<file path="src/rtl/shift_pkg.sv">
// Shared definitions for the serial transmit path: FSM state encoding,
// gap counter width and the bit counter width helper.
package shift_pkg;

   typedef enum logic [1:0] {
      ST_IDLE  = 2'd0,
      ST_SHIFT = 2'd1,
      ST_GAP   = 2'd2
   } state_e;

   // Gap counter covers a programmable gap of 0..15 idle cycles.
   localparam int GAP_CNT_W = 4;

   // Bit counter width for a word of the given width; never narrower than 1.
   function automatic int cnt_width(input int width);
      return (width <= 2) ? 1 : $clog2(width);
   endfunction

endpackage

</file>
<file path="src/rtl/piso_tx.sv">
// Parallel-in serial-out transmitter feeding a downstream SIPO.
//
// state    | meaning
// ---------+-----------------------------------------------------------
// ST_IDLE  | waiting for a word; din_ready high
// ST_SHIFT | presenting one data bit per cycle; ready only on last bit
//          | when no gap is configured (back-to-back words)
// ST_GAP   | GAP idle cycles after a word, nothing accepted
module piso_tx
   import shift_pkg::*;
#(
   parameter int unsigned WIDTH     = 4,
   parameter int unsigned LSB_FIRST = 1,
   parameter int unsigned GAP       = 0
) (
   input  logic             clk,
   input  logic             rst,
   input  logic [WIDTH-1:0] din,
   input  logic             din_valid,
   output logic             din_ready,
   output logic             sout,
   output logic             sout_en,
   output logic             word_done,
   output logic             busy
);

   localparam int CW = cnt_width(WIDTH);
   localparam logic [CW-1:0]        LAST_BIT = CW'(WIDTH - 1);
   // Only meaningful when GAP > 0; ST_GAP is never entered otherwise.
   localparam logic [GAP_CNT_W-1:0] GAP_LAST = (GAP == 0) ? '0 : GAP_CNT_W'(GAP - 1);

   state_e                 state_q, state_d;
   logic [WIDTH-1:0]       shreg_q, shreg_d;
   logic [CW-1:0]          bit_cnt_q, bit_cnt_d;
   logic [GAP_CNT_W-1:0]   gap_cnt_q, gap_cnt_d;

   logic                   last_bit;
   logic                   xfer;
   logic [WIDTH-1:0]       shreg_shifted;

   assign last_bit  = (state_q == ST_SHIFT) && (bit_cnt_q == LAST_BIT);
   // Ready is forced low during reset so nothing is taken while held.
   assign din_ready = !rst && ((state_q == ST_IDLE) || (last_bit && (GAP == 0)));
   assign xfer      = din_valid && din_ready;

   assign shreg_shifted = (LSB_FIRST != 0) ? {1'b0, shreg_q[WIDTH-1:1]}
                                           : {shreg_q[WIDTH-2:0], 1'b0};

   assign busy      = (state_q != ST_IDLE);
   assign sout_en   = (state_q == ST_SHIFT);
   assign word_done = last_bit;
   assign sout      = sout_en && ((LSB_FIRST != 0) ? shreg_q[0] : shreg_q[WIDTH-1]);

   // State, shift register and counters; reset abandons any word in flight.
   always_ff @(posedge clk or posedge rst) begin
      if (rst) begin
         state_q   <= ST_IDLE;
         shreg_q   <= '0;
         bit_cnt_q <= '0;
         gap_cnt_q <= '0;
      end else begin
         state_q   <= state_d;
         shreg_q   <= shreg_d;
         bit_cnt_q <= bit_cnt_d;
         gap_cnt_q <= gap_cnt_d;
      end
   end

   // Next-state: load on transfer, shift per bit, then reload, gap or idle.
   always_comb begin
      state_d   = state_q;
      shreg_d   = shreg_q;
      bit_cnt_d = bit_cnt_q;
      gap_cnt_d = gap_cnt_q;
      case (state_q)
         ST_IDLE: begin
            if (xfer) begin
               state_d   = ST_SHIFT;
               shreg_d   = din;
               bit_cnt_d = '0;
            end
         end
         ST_SHIFT: begin
            shreg_d   = shreg_shifted;
            bit_cnt_d = bit_cnt_q + CW'(1);
            if (last_bit) begin
               bit_cnt_d = '0;
               if (xfer) begin
                  shreg_d = din;
               end else if (GAP != 0) begin
                  state_d   = ST_GAP;
                  gap_cnt_d = '0;
               end else begin
                  state_d = ST_IDLE;
               end
            end
         end
         ST_GAP: begin
            gap_cnt_d = gap_cnt_q + GAP_CNT_W'(1);
            if (gap_cnt_q == GAP_LAST) begin
               state_d   = ST_IDLE;
               gap_cnt_d = '0;
            end
         end
         default: begin
            state_d = ST_IDLE;
         end
      endcase
   end

endmodule
</file>
<file path="config.mk">
export PLATFORM = asap7
export DESIGN_NAME = piso_tx
export DESIGN_NICKNAME = d
export VERILOG_FILES = /design/src/rtl/shift_pkg.sv /design/src/rtl/piso_tx.sv
export SDC_FILE = /design/constraint.sdc
export NUM_CORES = 1
export LEC_CHECK = 0
export BUFFER_PORTS_ARGS = -buffer_cell BUFx2_ASAP7_75t_R
export CORE_AREA = 1 1 5.1 5.3
export CORNER = BC
export DETAILED_ROUTE_END_ITERATION = 7
export DIE_AREA = 0 0 6.1 6.3
export GPL_TIMING_DRIVEN = 0
export PLACE_DENSITY = 0.6
export SLEW_MARGIN = 30
export SYNTH_ARGS = -nofsm -noshare
export SYNTH_HDL_FRONTEND = slang
export SYNTH_SLANG_ARGS = --single-unit
</file>
<file path="constraint.sdc">
# times in ps, capacitances in fF
create_clock -name clk -period 140 [get_ports clk]
set_clock_uncertainty 5 [all_clocks]
set_input_delay 7 -clock clk [delete_from_list [all_inputs] [get_ports clk]]
set_output_delay 7 -clock clk [all_outputs]
set_load 1 [all_outputs]
</file>
# Word-level counts from Yosys, hierarchy flattened
# Index checks and enable logic that the tools add are counted.
# word_totals
output_inout_bits	5
register_bits	12
inputBits	7
# op_classes
n_eq_ne	7
mux	13
n_reduce_logical	12
addsub	2
# ops
operator	n
$mux 4	4
$mux 2	6
$pmux 4 s2	1
$ne 2x2->1 const B	3
$pmux 2 s3	1
$add 4x1->4 const B	1
$eq 2x2->1 const B	2
$logic_and 1x1->1	4
$logic_not 4->1	1
$pmux 2 s2	1
$reduce_and 4->1	1
$reduce_bool 2->1	2
$add 2x1->2 const B	1
$eq 2x1->1 const B	1
$logic_not 2->1	1
$ne 2x1->1 const B	1
$reduce_and 2->1	1
$logic_not 1->1	1
$logic_or 1x1->1	1

# Logic depth before layout (Yosys ltp)
# Gate-level depths: netlist of the first run.
# logic_depth
depth_word	8
mapped_depth	5

# Worst setup path after synthesis of the first run
# No wires, ideal clock.
# synth_timing
path_kind	register -> register
start	register bit_cnt_q[0]
end	register shreg_q[0]
synth_period_minus_slack_ps	150.3
path_stages_with_launch	6
slack_ps	-10.3
required_ps	120.4
arrival_time_ps	130.7
n_path_buf	1
cell_sequence	DFFASRHQNx1 -> NOR2x1 -> OA211x2 -> BUFx6f -> AOI211x1 -> AO21x2
# synth_via
elab_chain_cells	8
word_cells_on_any_way	10
classes_between	eq/ne (2); mux (3); reduce/logical (5)
# synth_lines
element	line_no	rtl
from (decl)	piso_tx.sv:34	logic [CW-1:0] bit_cnt_q, bit_cnt_d;
from (signal assigned)	piso_tx.sv:64	bit_cnt_q <= bit_cnt_d;
$eq 2x2->1 *	piso_tx.sv:41	assign last_bit = (state_q == ST_SHIFT) && (bit_cnt_q == LAST_BIT);
$logic_and 1x1->1 *	piso_tx.sv:41	
$logic_or 1x1->1	piso_tx.sv:43	assign din_ready = !rst && ((state_q == ST_IDLE) || (last_bit && (GAP == 0)));
$logic_and 1x1->1	piso_tx.sv:43	
$logic_and 1x1->1	piso_tx.sv:44	assign xfer = din_valid && din_ready;
$mux 4	piso_tx.sv:88	if (xfer) begin
$mux 4	piso_tx.sv:86	if (last_bit) begin
$pmux 4 s2	piso_tx.sv:75	case (state_q)
to (signal assigned)	piso_tx.sv:63	shreg_q <= shreg_d;
to (decl)	piso_tx.sv:33	logic [WIDTH-1:0] shreg_q, shreg_d;
# Mark *: on every way between the ends. The rest lies on a longest branch, timed or not.
# A chain may end at the register's enable or synchronous reset.

# Final worst setup path of the first run
# layout_timing
start	register bit_cnt_q[1]
end	register shreg_q[1]
# The elaborated chain is that of the path after synthesis.

==> impl_metrics.json, run 1 <==
{
  "status": "finished with violations",
  "violations": "setup timing",
  "clock_path_buffers": 2,
  "finalInstanceArea_um2": 9.35,
  "final_cell_mix": "BUFx2 (22), DFFASRHQNx1 (7), TIEHIx1 (7), BUFx3 (7)",
  "cp.arrival_ps": 150,
  "syn_area_um2": 5.91,
  "wl_um": 113,
  "ys_seq_area_frac": 0.449,
  "grt.overflow.total": 0,
  "cp-end-kind": "flip-flop",
  "max-vdd-ir-drop_mv": 12.1,
  "cts_htree_levels": 1,
  "drtIter0Drc": 9,
  "max_cap_viol_count": 0,
  "vias": 466,
  "area_delta_synth_final_pct": 58.3,
  "rows": 15,
  "maxSlewHeadroom": 0.919,
  "drc": 0,
  "die_h_um": 6.30,
  "grt_pass1_wl_um": 198,
  "grt_max_degree": 9,
  "clock-sinks": 7,
  "vias_per_cell": 4.40,
  "timing.fmax_ghz": 7.07,
  "cp_data_required_time_ps": 149,
  "fillCellCount": 97,
  "insertion_delay_ps": 27,
  "layout.cells.most_common": "BUFx2",
  "p_leak_nw": 4.46,
  "drtPass1Iterations": 2,
  "dieArea_um2": 38.4,
  "pre_cts_slack_ps": -15.5,
  "final_nets": 84,
  "place_area_um2": 7.84,
  "root_buffer": "BUFx2",
  "syn_inst": 41,
  "hpwl_um": 74.7,
  "synth.distinct_cells": 18,
  "setup_violations": 4,
  "grt_usage": 0.0413,
  "portBuffers": 11,
  "crit_fanout": 6,
  "io_pins": 12,
  "initial_core_util": 0.360,
  "avgSynthCellArea_um2": 0.144,
  "clk_pin_slew_ps": 12,
  "cts_buffers": 3,
  "power.density_nw_per_um2": 60400,
  "netlist.area_leader.share": 0.449,
  "synth_top_cell_by_area": "DFFASRHQNx1",
  "grt_setup_unrepaired": "true",
  "fin_crit_sh": 1.01,
  "core_area_um2": 16.4,
  "ant_nets": 0,
  "ys.warnings.count": 1,
  "setup_ws_ps": -1.54,
  "hp-class": "primary input to flip-flop",
  "min_period_ps": 142,
  "grt_pass1_vias": 509,
  "synth_area_leaders": "DFFASRHQNx1 (45%), AOI211x1 (8.9%), AND2x2 (5.9%)",
  "wl_per_cell_um": 1.07,
  "cts_tree": "built",
  "finalHoldViolCount": 0,
  "worst-slew-pin-transition_ps": 25.9,
  "place_congestion": 0.465,
  "critPathKind": "flip-flop to flip-flop",
  "final-max-slew-violation-count": 0,
  "synth-seq-cells": 7,
  "finalCoreUtilization": 0.570,
  "die_w_um": 6.10,
  "setup.worst_path.start_class": "flip-flop",
  "drive_above_1_share": 0.605,
  "n_antenna_cell": 0
}
power breakdown:
| group | leakage, nW | internal (mW) | total [mW] | switching (mW) |
|---|---|---|---|---|
| Clock | 0.174 | 0.0377 | 0.0664 | 0.0288 |
| Sequential | 0.810 | 0.129 | 0.155 | 0.0259 |
| Combinational | 3.48 | 0.207 | 0.344 | 0.136 |
stage by stage:
step	setup TNS, ps	power, mW	std cells	hold slack [ps]
5_1_grt	-34.6	0.586	106	0.553
6_report	-4.88	0.565	106	0.639
4_1_cts	-3.70	0.557	105	0.881
2_1_floorplan	-28.7	0.376	47	-11.4
3_5_place_dp	-57.9	0.424	88	11.8
3_3_place_gp	-61.2	0.422	88	11.6
final cells by class:
cell class / count / area (um^2) / share of cell area
repair buffers: 26 / 2.11 / 0.226
multi-input cells: 24 / 2.55 / 0.273
inverters: 6 / 0.335 / 0.0359
tie cells: 7 / 0.306 / 0.0328
flip-flops and latches: 7 / 2.65 / 0.284
well taps: 30 / 0.875 / 0.0936
plain buffers: 2 / 0.219 / 0.0234
clock buffers: 4 / 0.292 / 0.0312
cell usage after synthesis:
master / instances
DFFASRHQNx1: 7
NOR2x1: 4
INVx4: 1
AOI211x1: 3
INVx2: 1
OR3x1: 1
OR2x4: 1
INVx1: 4
OA21x2: 2
BUFx6f: 1
TIEHIx1: 1
AO21x1: 3
AND2x2: 4
OA211x2: 2
BUFx2: 1
AO21x2: 3
OAI21x1: 1
BUFx4f: 1
metal layers:
layer / up-vias / routed length (um) / GRT usage
M7: - / 0 / 0
M6: 0 / 0 / 0
M5: 0 / 4 / 0.0163
M4: 7 / 9 / 0.0275
M3: 17 / 56 / 0.0806
M2: 247 / 42 / 0.0788
M1: 195 / - / -
cells by family (layout without fill, tap and decap cells):
logic type,after synthesis,after routing,synth area share
AOI/OAI and AO/OA,14,14,0.279
and+or+nand+nor,10,10,0.153
buffers and inverters,9,38,0.111
DFF,7,7,0.449
other,1,7,0.00741
critical path, stage by stage, from the launching register on:
cell and delay, ps:
DFFASRHQNx1 46, NOR2x1 14, OA211x2 31, BUFx6f 16
AO21x2 14
flip-flops by register name (all words and copies together) (netlist names):
| register | cells |
|---|---|
| shreg_q | 4 |
| bit_cnt_q | 2 |
| state_q | 1 |
path summary, 6_finish.rpt:
kind	depth (start not counted)	slack, ps	to	startpoint
hold reg to reg	2	52	shreg_q[2]	shreg_q[2]
hold / removal	3	0.6	shreg_q[2]	din[2]
max in group asynchronous	4	112	shreg_q[0]	rst
min in group asynchronous	4	2	state_q[0]	rst
setup / recovery	4	-2	shreg_q[1]	bit_cnt_q[1]
setup reg to reg	4	-2	shreg_q[1]	bit_cnt_q[1]
timing repair:
item | 4_1_cts | 5_1_grt
setup endpoints to repair | 8 | 7
setup buffers | 7 | 1
resized for setup | 3 | 1
pin swaps | 3 | 3
endpoints found under the hold margin | 11 | 0
hold buffers | 7 | 0
Power figures use the tool's default switching activity.
==> run 2: changes to the inputs <==
Settings changed: TNS_END_PERCENT set to 50.
==> impl_metrics.json, run 2 (synthesis gave the netlist of run 1 again) <==
{
  "status": "finished with violations",
  "violations": "setup timing",
  "grt_pass1_wl_um": 181,
  "cp_data_required_time_ps": 149,
  "cp_num_buf_inv": 0,
  "grt_usage": 0.0384,
  "cp-end-kind": "flip-flop",
  "worst-slew-pin-transition_ps": 30.4,
  "reg.largest.list": "shreg_q x4, bit_cnt_q x2, state_q x1",
  "fillCellCount": 100,
  "rrSetupSlack_ps": -4,
  "cts_buffers": 3,
  "regMostFlops": "shreg_q",
  "min_period_ps": 144,
  "largest_reg_flops": 4,
  "cts_tree": "built",
  "grt_pass1_vias": 467,
  "grt_setup_unrepaired": "true",
  "place_congestion": 0.465,
  "timing.fmax_ghz": 6.97,
  "grt_max_degree": 9,
  "grt.overflow.total": 0,
  "wl_per_cell_um": 1.03,
  "critPathSlowestCell": "DFFASRHQNx1",
  "dieArea_um2": 38.4,
  "p_leak_nw": 4.50,
  "power.density_nw_per_um2": 61600,
  "finalCoreUtilization": 0.573,
  "place_inst": 88,
  "clk_pin_slew_ps": 11,
  "vias": 472,
  "insertion_delay_ps": 27,
  "cp.arrival_ps": 152,
  "critPathKind": "flip-flop to flip-flop",
  "initial_core_util": 0.360,
  "drc": 0,
  "ant_nets": 0,
  "final-max-slew-violation-count": 0,
  "final_cell_mix": "BUFx2 (21), BUFx3 (9), DFFASRHQNx1 (7), TIEHIx1 (7)",
  "core_area_um2": 16.4,
  "area_delta_synth_final_pct": 59.3,
  "wl_um": 109,
  "tns_ps": -10.9,
  "setup_ws_ps": -3.52,
  "crit_fanout": 8,
  "fin_crit_sh": 1.03,
  "drtPass1Iterations": 1,
  "max-vdd-ir-drop_mv": 12.5,
  "layout.cells.most_common": "BUFx2",
  "cts_htree_levels": 1,
  "io_pins": 12,
  "die_h_um": 6.30,
  "hp-class": "primary input to flip-flop",
  "clock_path_buffers": 2,
  "final_nets": 84,
  "layout.cells.non_filler": 106,
  "drive_above_1_share": 0.618,
  "clock-sinks": 7,
  "vias_per_cell": 4.45,
  "pre_cts_slack_ps": -15.1,
  "hpwl_um": 71.8,
  "rows": 15,
  "slowest_delay_ps": 46,
  "drtIter0Drc": 0,
  "finalInstanceArea_um2": 9.40,
  "root_buffer": "BUFx2",
  "crit_family": "compound AO/OA/AOI/OAI gates",
  "portBuffers": 11,
  "setup_violations": 4,
  "max_cap_viol_count": 0,
  "place_area_um2": 7.84,
  "die_w_um": 6.10,
  "maxSlewHeadroom": 0.905,
  "setup.worst_path.start_class": "flip-flop",
  "n_antenna_cell": 0,
  "finalHoldViolCount": 0,
  "path_cells": "NOR2x1 -> OA211x2 -> AOI211x1 -> AO21x2"
}
run 2: worst paths after layout:
check	start	to	depth (start not counted)
max in group asynchronous	rst	bit_cnt_q[0]	4
setup / recovery	bit_cnt_q[0]	shreg_q[1]	4
hold / removal	din[0]	shreg_q[0]	3
min in group asynchronous	rst	shreg_q[3]	4
setup reg to reg	bit_cnt_q[0]	shreg_q[1]	4
hold reg to reg	shreg_q[2]	shreg_q[2]	2
run 2: layout make-up:
| cell class | instances | area (um^2) | share of cell area |
|---|---|---|---|
| clock buffer | 4 | 0.292 | 0.0310 |
| buffer | 2 | 0.219 | 0.0233 |
| sequential | 7 | 2.65 | 0.282 |
| tap | 30 | 0.875 | 0.0930 |
| multi-input combinational | 24 | 2.61 | 0.278 |
| inverter | 6 | 0.350 | 0.0372 |
| timing repair buffer | 26 | 2.10 | 0.223 |
| tie | 7 | 0.306 | 0.0326 |
run 2: repair_timing:
action / 4_1_cts / 5_1_grt
pin swaps: 2 / 1
setup buffers: 6 / 2
resized for setup: 1 / 7
hold buffers: 7 / 0
endpoints found under the setup margin: 8 / 6
endpoints found under the hold margin: 11 / 0
run 2: metrics by stage:
| stage | hold slack (ps) | power, mW |
|---|---|---|
| final | 1.06 | 0.579 |
| after global routing | 1.05 | 0.600 |
| after CTS | 0.861 | 0.544 |
| after detailed placement | 11.9 | 0.423 |
| after global placement | 11.6 | 0.422 |
| after floorplan | -11.4 | 0.376 |
run 2: worst register-to-register path: stages, from the launching register on:
cell and delay, ps:
DFFASRHQNx1 46, NOR2x1 15, OA211x2 34, AOI211x1 16
AO21x2 15
run 2: metal layers:
| layer | vias up | wire [um] | track usage |
|---|---|---|---|
| M7 | - | 0 | 0 |
| M6 | 0 | 0 | 0 |
| M5 | 0 | 4 | 0.0163 |
| M4 | 9 | 10 | 0.0275 |
| M3 | 22 | 50 | 0.0708 |
| M2 | 246 | 43 | 0.0755 |
| M1 | 195 | - | - |
run 2: report_power, final:
| part | internal, mW | switching (mW) |
|---|---|---|
| clock | 0.0376 | 0.0282 |
| sequential | 0.129 | 0.0289 |
| combinational | 0.218 | 0.138 |
| total | 0.384 | 0.195 |
==> run 3: changes to the inputs <==
Settings changed: ABC_AREA set to 1, PLACE_DENSITY 0.6 to 0.62.
==> impl_metrics.json, run 3 <==
{
  "wl_um": 115,
  "cp_data_required_time_ps": 149,
  "hpwl_um": 77.9,
  "min_period_ps": 143,
  "max-vdd-ir-drop_mv": 13.4,
  "cp-end-kind": "flip-flop",
  "r2r-start": "state_q[0]",
  "max_cap_viol_count": 0,
  "setup_violations": 3,
  "drive_above_1_share": 0.550,
  "synth_commonest_cells": "DFFASRHQNx1 (7), NOR2x1 (7), INVx1 (6), AOI21x1 (3), OAI21x1 (3)",
  "grt_max_degree": 12,
  "dr_wl_m4_um": 5,
  "vias": 504,
  "portBuffers": 11,
  "critPathKind": "flip-flop to flip-flop",
  "final-max-slew-violation-count": 0,
  "dr_wl_m3_um": 58,
  "cp.arrival_ps": 152,
  "crit_fanout": 5,
  "hp-class": "primary input to asynchronous set/reset pin",
  "dieArea_um2": 38.4,
  "synth.distinct_cells": 19,
  "syn_inst": 43,
  "die_w_um": 6.10,
  "clock_path_buffers": 2,
  "ys_async_sr_fraction": 1.00,
  "synth-seq-cells": 7,
  "netlist.area_leader.share": 0.433,
  "finalHoldViolCount": 0,
  "worst-slew-pin-transition_ps": 36.2,
  "power.density_nw_per_um2": 52600,
  "path_cells": "BUFx6f -> INVx6 -> AO21x2 -> NOR2x1 -> AOI21x1 -> NAND2x2",
  "ys.warnings.count": 1,
  "wl_per_cell_um": 1.05,
  "rows": 15,
  "insertion_delay_ps": 28,
  "drc": 0,
  "maxSlewHeadroom": 0.887,
  "grt_pass1_wl_um": 206,
  "timing.fmax_ghz": 7.01,
  "drtIter0Drc": 0,
  "n_antenna_cell": 0,
  "clock-sinks": 7,
  "synth_ff_type": "DFFASRHQNx1",
  "layout.cells.most_common": "BUFx2",
  "vias_per_cell": 4.58,
  "cts_tree": "built",
  "regMostFlops": "shreg_q",
  "cts_htree_levels": 1,
  "synth_area_leaders": "DFFASRHQNx1 (43%), NOR2x1 (10%), AOI21x1 (5.7%)",
  "status": "finished with violations",
  "grt_setup_unrepaired": "true",
  "grt_usage": 0.0441,
  "p_leak_nw": 4.48,
  "place_congestion": 0.474,
  "avgSynthCellArea_um2": 0.142,
  "pre_cts_slack_ps": -7.85,
  "cts_buffers": 3,
  "grt.overflow.total": 0,
  "drtPass1Iterations": 1,
  "finalCoreUtilization": 0.587,
  "final_cell_mix": "BUFx2 (26), NOR2x1 (7), DFFASRHQNx1 (7), TIEHIx1 (7), BUFx3 (6)",
  "area_delta_synth_final_pct": 57.1,
  "core_area_um2": 16.4,
  "ant_nets": 0,
  "m2_length_um": 41,
  "initial_core_util": 0.373,
  "fin_crit_sh": 1.02,
  "cp-startpoint": "state_q[0]",
  "clk_pin_slew_ps": 11,
  "setup_ws_ps": -2.71,
  "root_buffer": "BUFx2",
  "final_nets": 88,
  "ys_seq_area_frac": 0.433,
  "largest_reg_flops": 4,
  "die_h_um": 6.30,
  "grt_pass1_vias": 500,
  "syn_area_um2": 6.12,
  "synth_top_cell_by_area": "DFFASRHQNx1",
  "setup.worst_path.start_class": "flip-flop",
  "rrSetupSlack_ps": -3,
  "slowest_delay_ps": 42,
  "violations": "setup timing",
  "critPathSlowestCell": "DFFASRHQNx1",
  "io_pins": 12,
  "reg.largest.list": "shreg_q x4, bit_cnt_q x2, state_q x1"
}
-- run 3: worst paths after layout --
kind,to,cells past startpoint
max,shreg_q[2],6
min,bit_cnt_q[1],4
max reg2reg,shreg_q[2],6
min reg2reg,shreg_q[1],1
max in group asynchronous,shreg_q[2],4
min in group clk,state_q[0],3
-- run 3: repair_timing --
| action | CTS | global route |
|---|---|---|
| endpoints found under the setup margin | 6 | 6 |
| setup buffers | 5 | 0 |
| resized for setup | 0 | 2 |
| pin swaps | 4 | 1 |
| hold buffers | 11 | 0 |
| hold endpoints to repair | 12 | 0 |
-- run 3: power breakdown --
group          internal (mW)  total, mW  switching (mW)
logic                  0.151      0.294           0.143
clock network         0.0376     0.0670          0.0293
registers              0.118      0.145          0.0277
-- run 3: kinds of logic (layout without fill, tap and decap cells) --
group / after synthesis / count (layout) / synth area share
buffers and inverters: 10 / 41 / 0.107
and+or+nand+nor: 13 / 13 / 0.214
DFF: 7 / 7 / 0.433
AOI/OAI and AO/OA: 12 / 12 / 0.238
other: 1 / 7 / 0.00714
-- run 3: critical path: cells and delay by family, from the launching register on --
family / cells / cell delay [ps]
compound gates: 2 / 37
buf+inv: 2 / 23
flops: 1 / 42
simple gates: 2 / 20
-- run 3: final cells by class --
| class | count | area (um^2) |
|---|---|---|
| clock buffer | 4 | 0.292 |
| tap | 30 | 0.875 |
| inverter | 8 | 0.452 |
| fill | 101 | 6.78 |
| timing repair buffer | 27 | 2.06 |
| tie | 7 | 0.306 |
| sequential | 7 | 2.65 |
| buffer | 2 | 0.219 |
| multi-input combinational | 25 | 2.77 |
-- run 3: metrics by stage --
stage	TNS, ps	instances	hold WS, ps	total power, mW	instance area [um^2]
2_1_floorplan	0	49	-0.341	0.343	6.39
3_3_place_gp	-21.7	90	11.7	0.389	8.06
3_5_place_dp	-22.2	90	11.7	0.390	8.06
4_1_cts	-1.32	110	2.61	0.504	9.59
5_1_grt	-19.0	110	2.88	0.525	9.62
6_report	-4.08	110	2.60	0.506	9.62
-- run 3: layer usage --
metal	GRT usage	share of wire
M2	0.0860	0.36
M4	0.0138	0.043
M6	0	0
M3	0.0806	0.50
M5	0.0381	0.078
M7	0	0
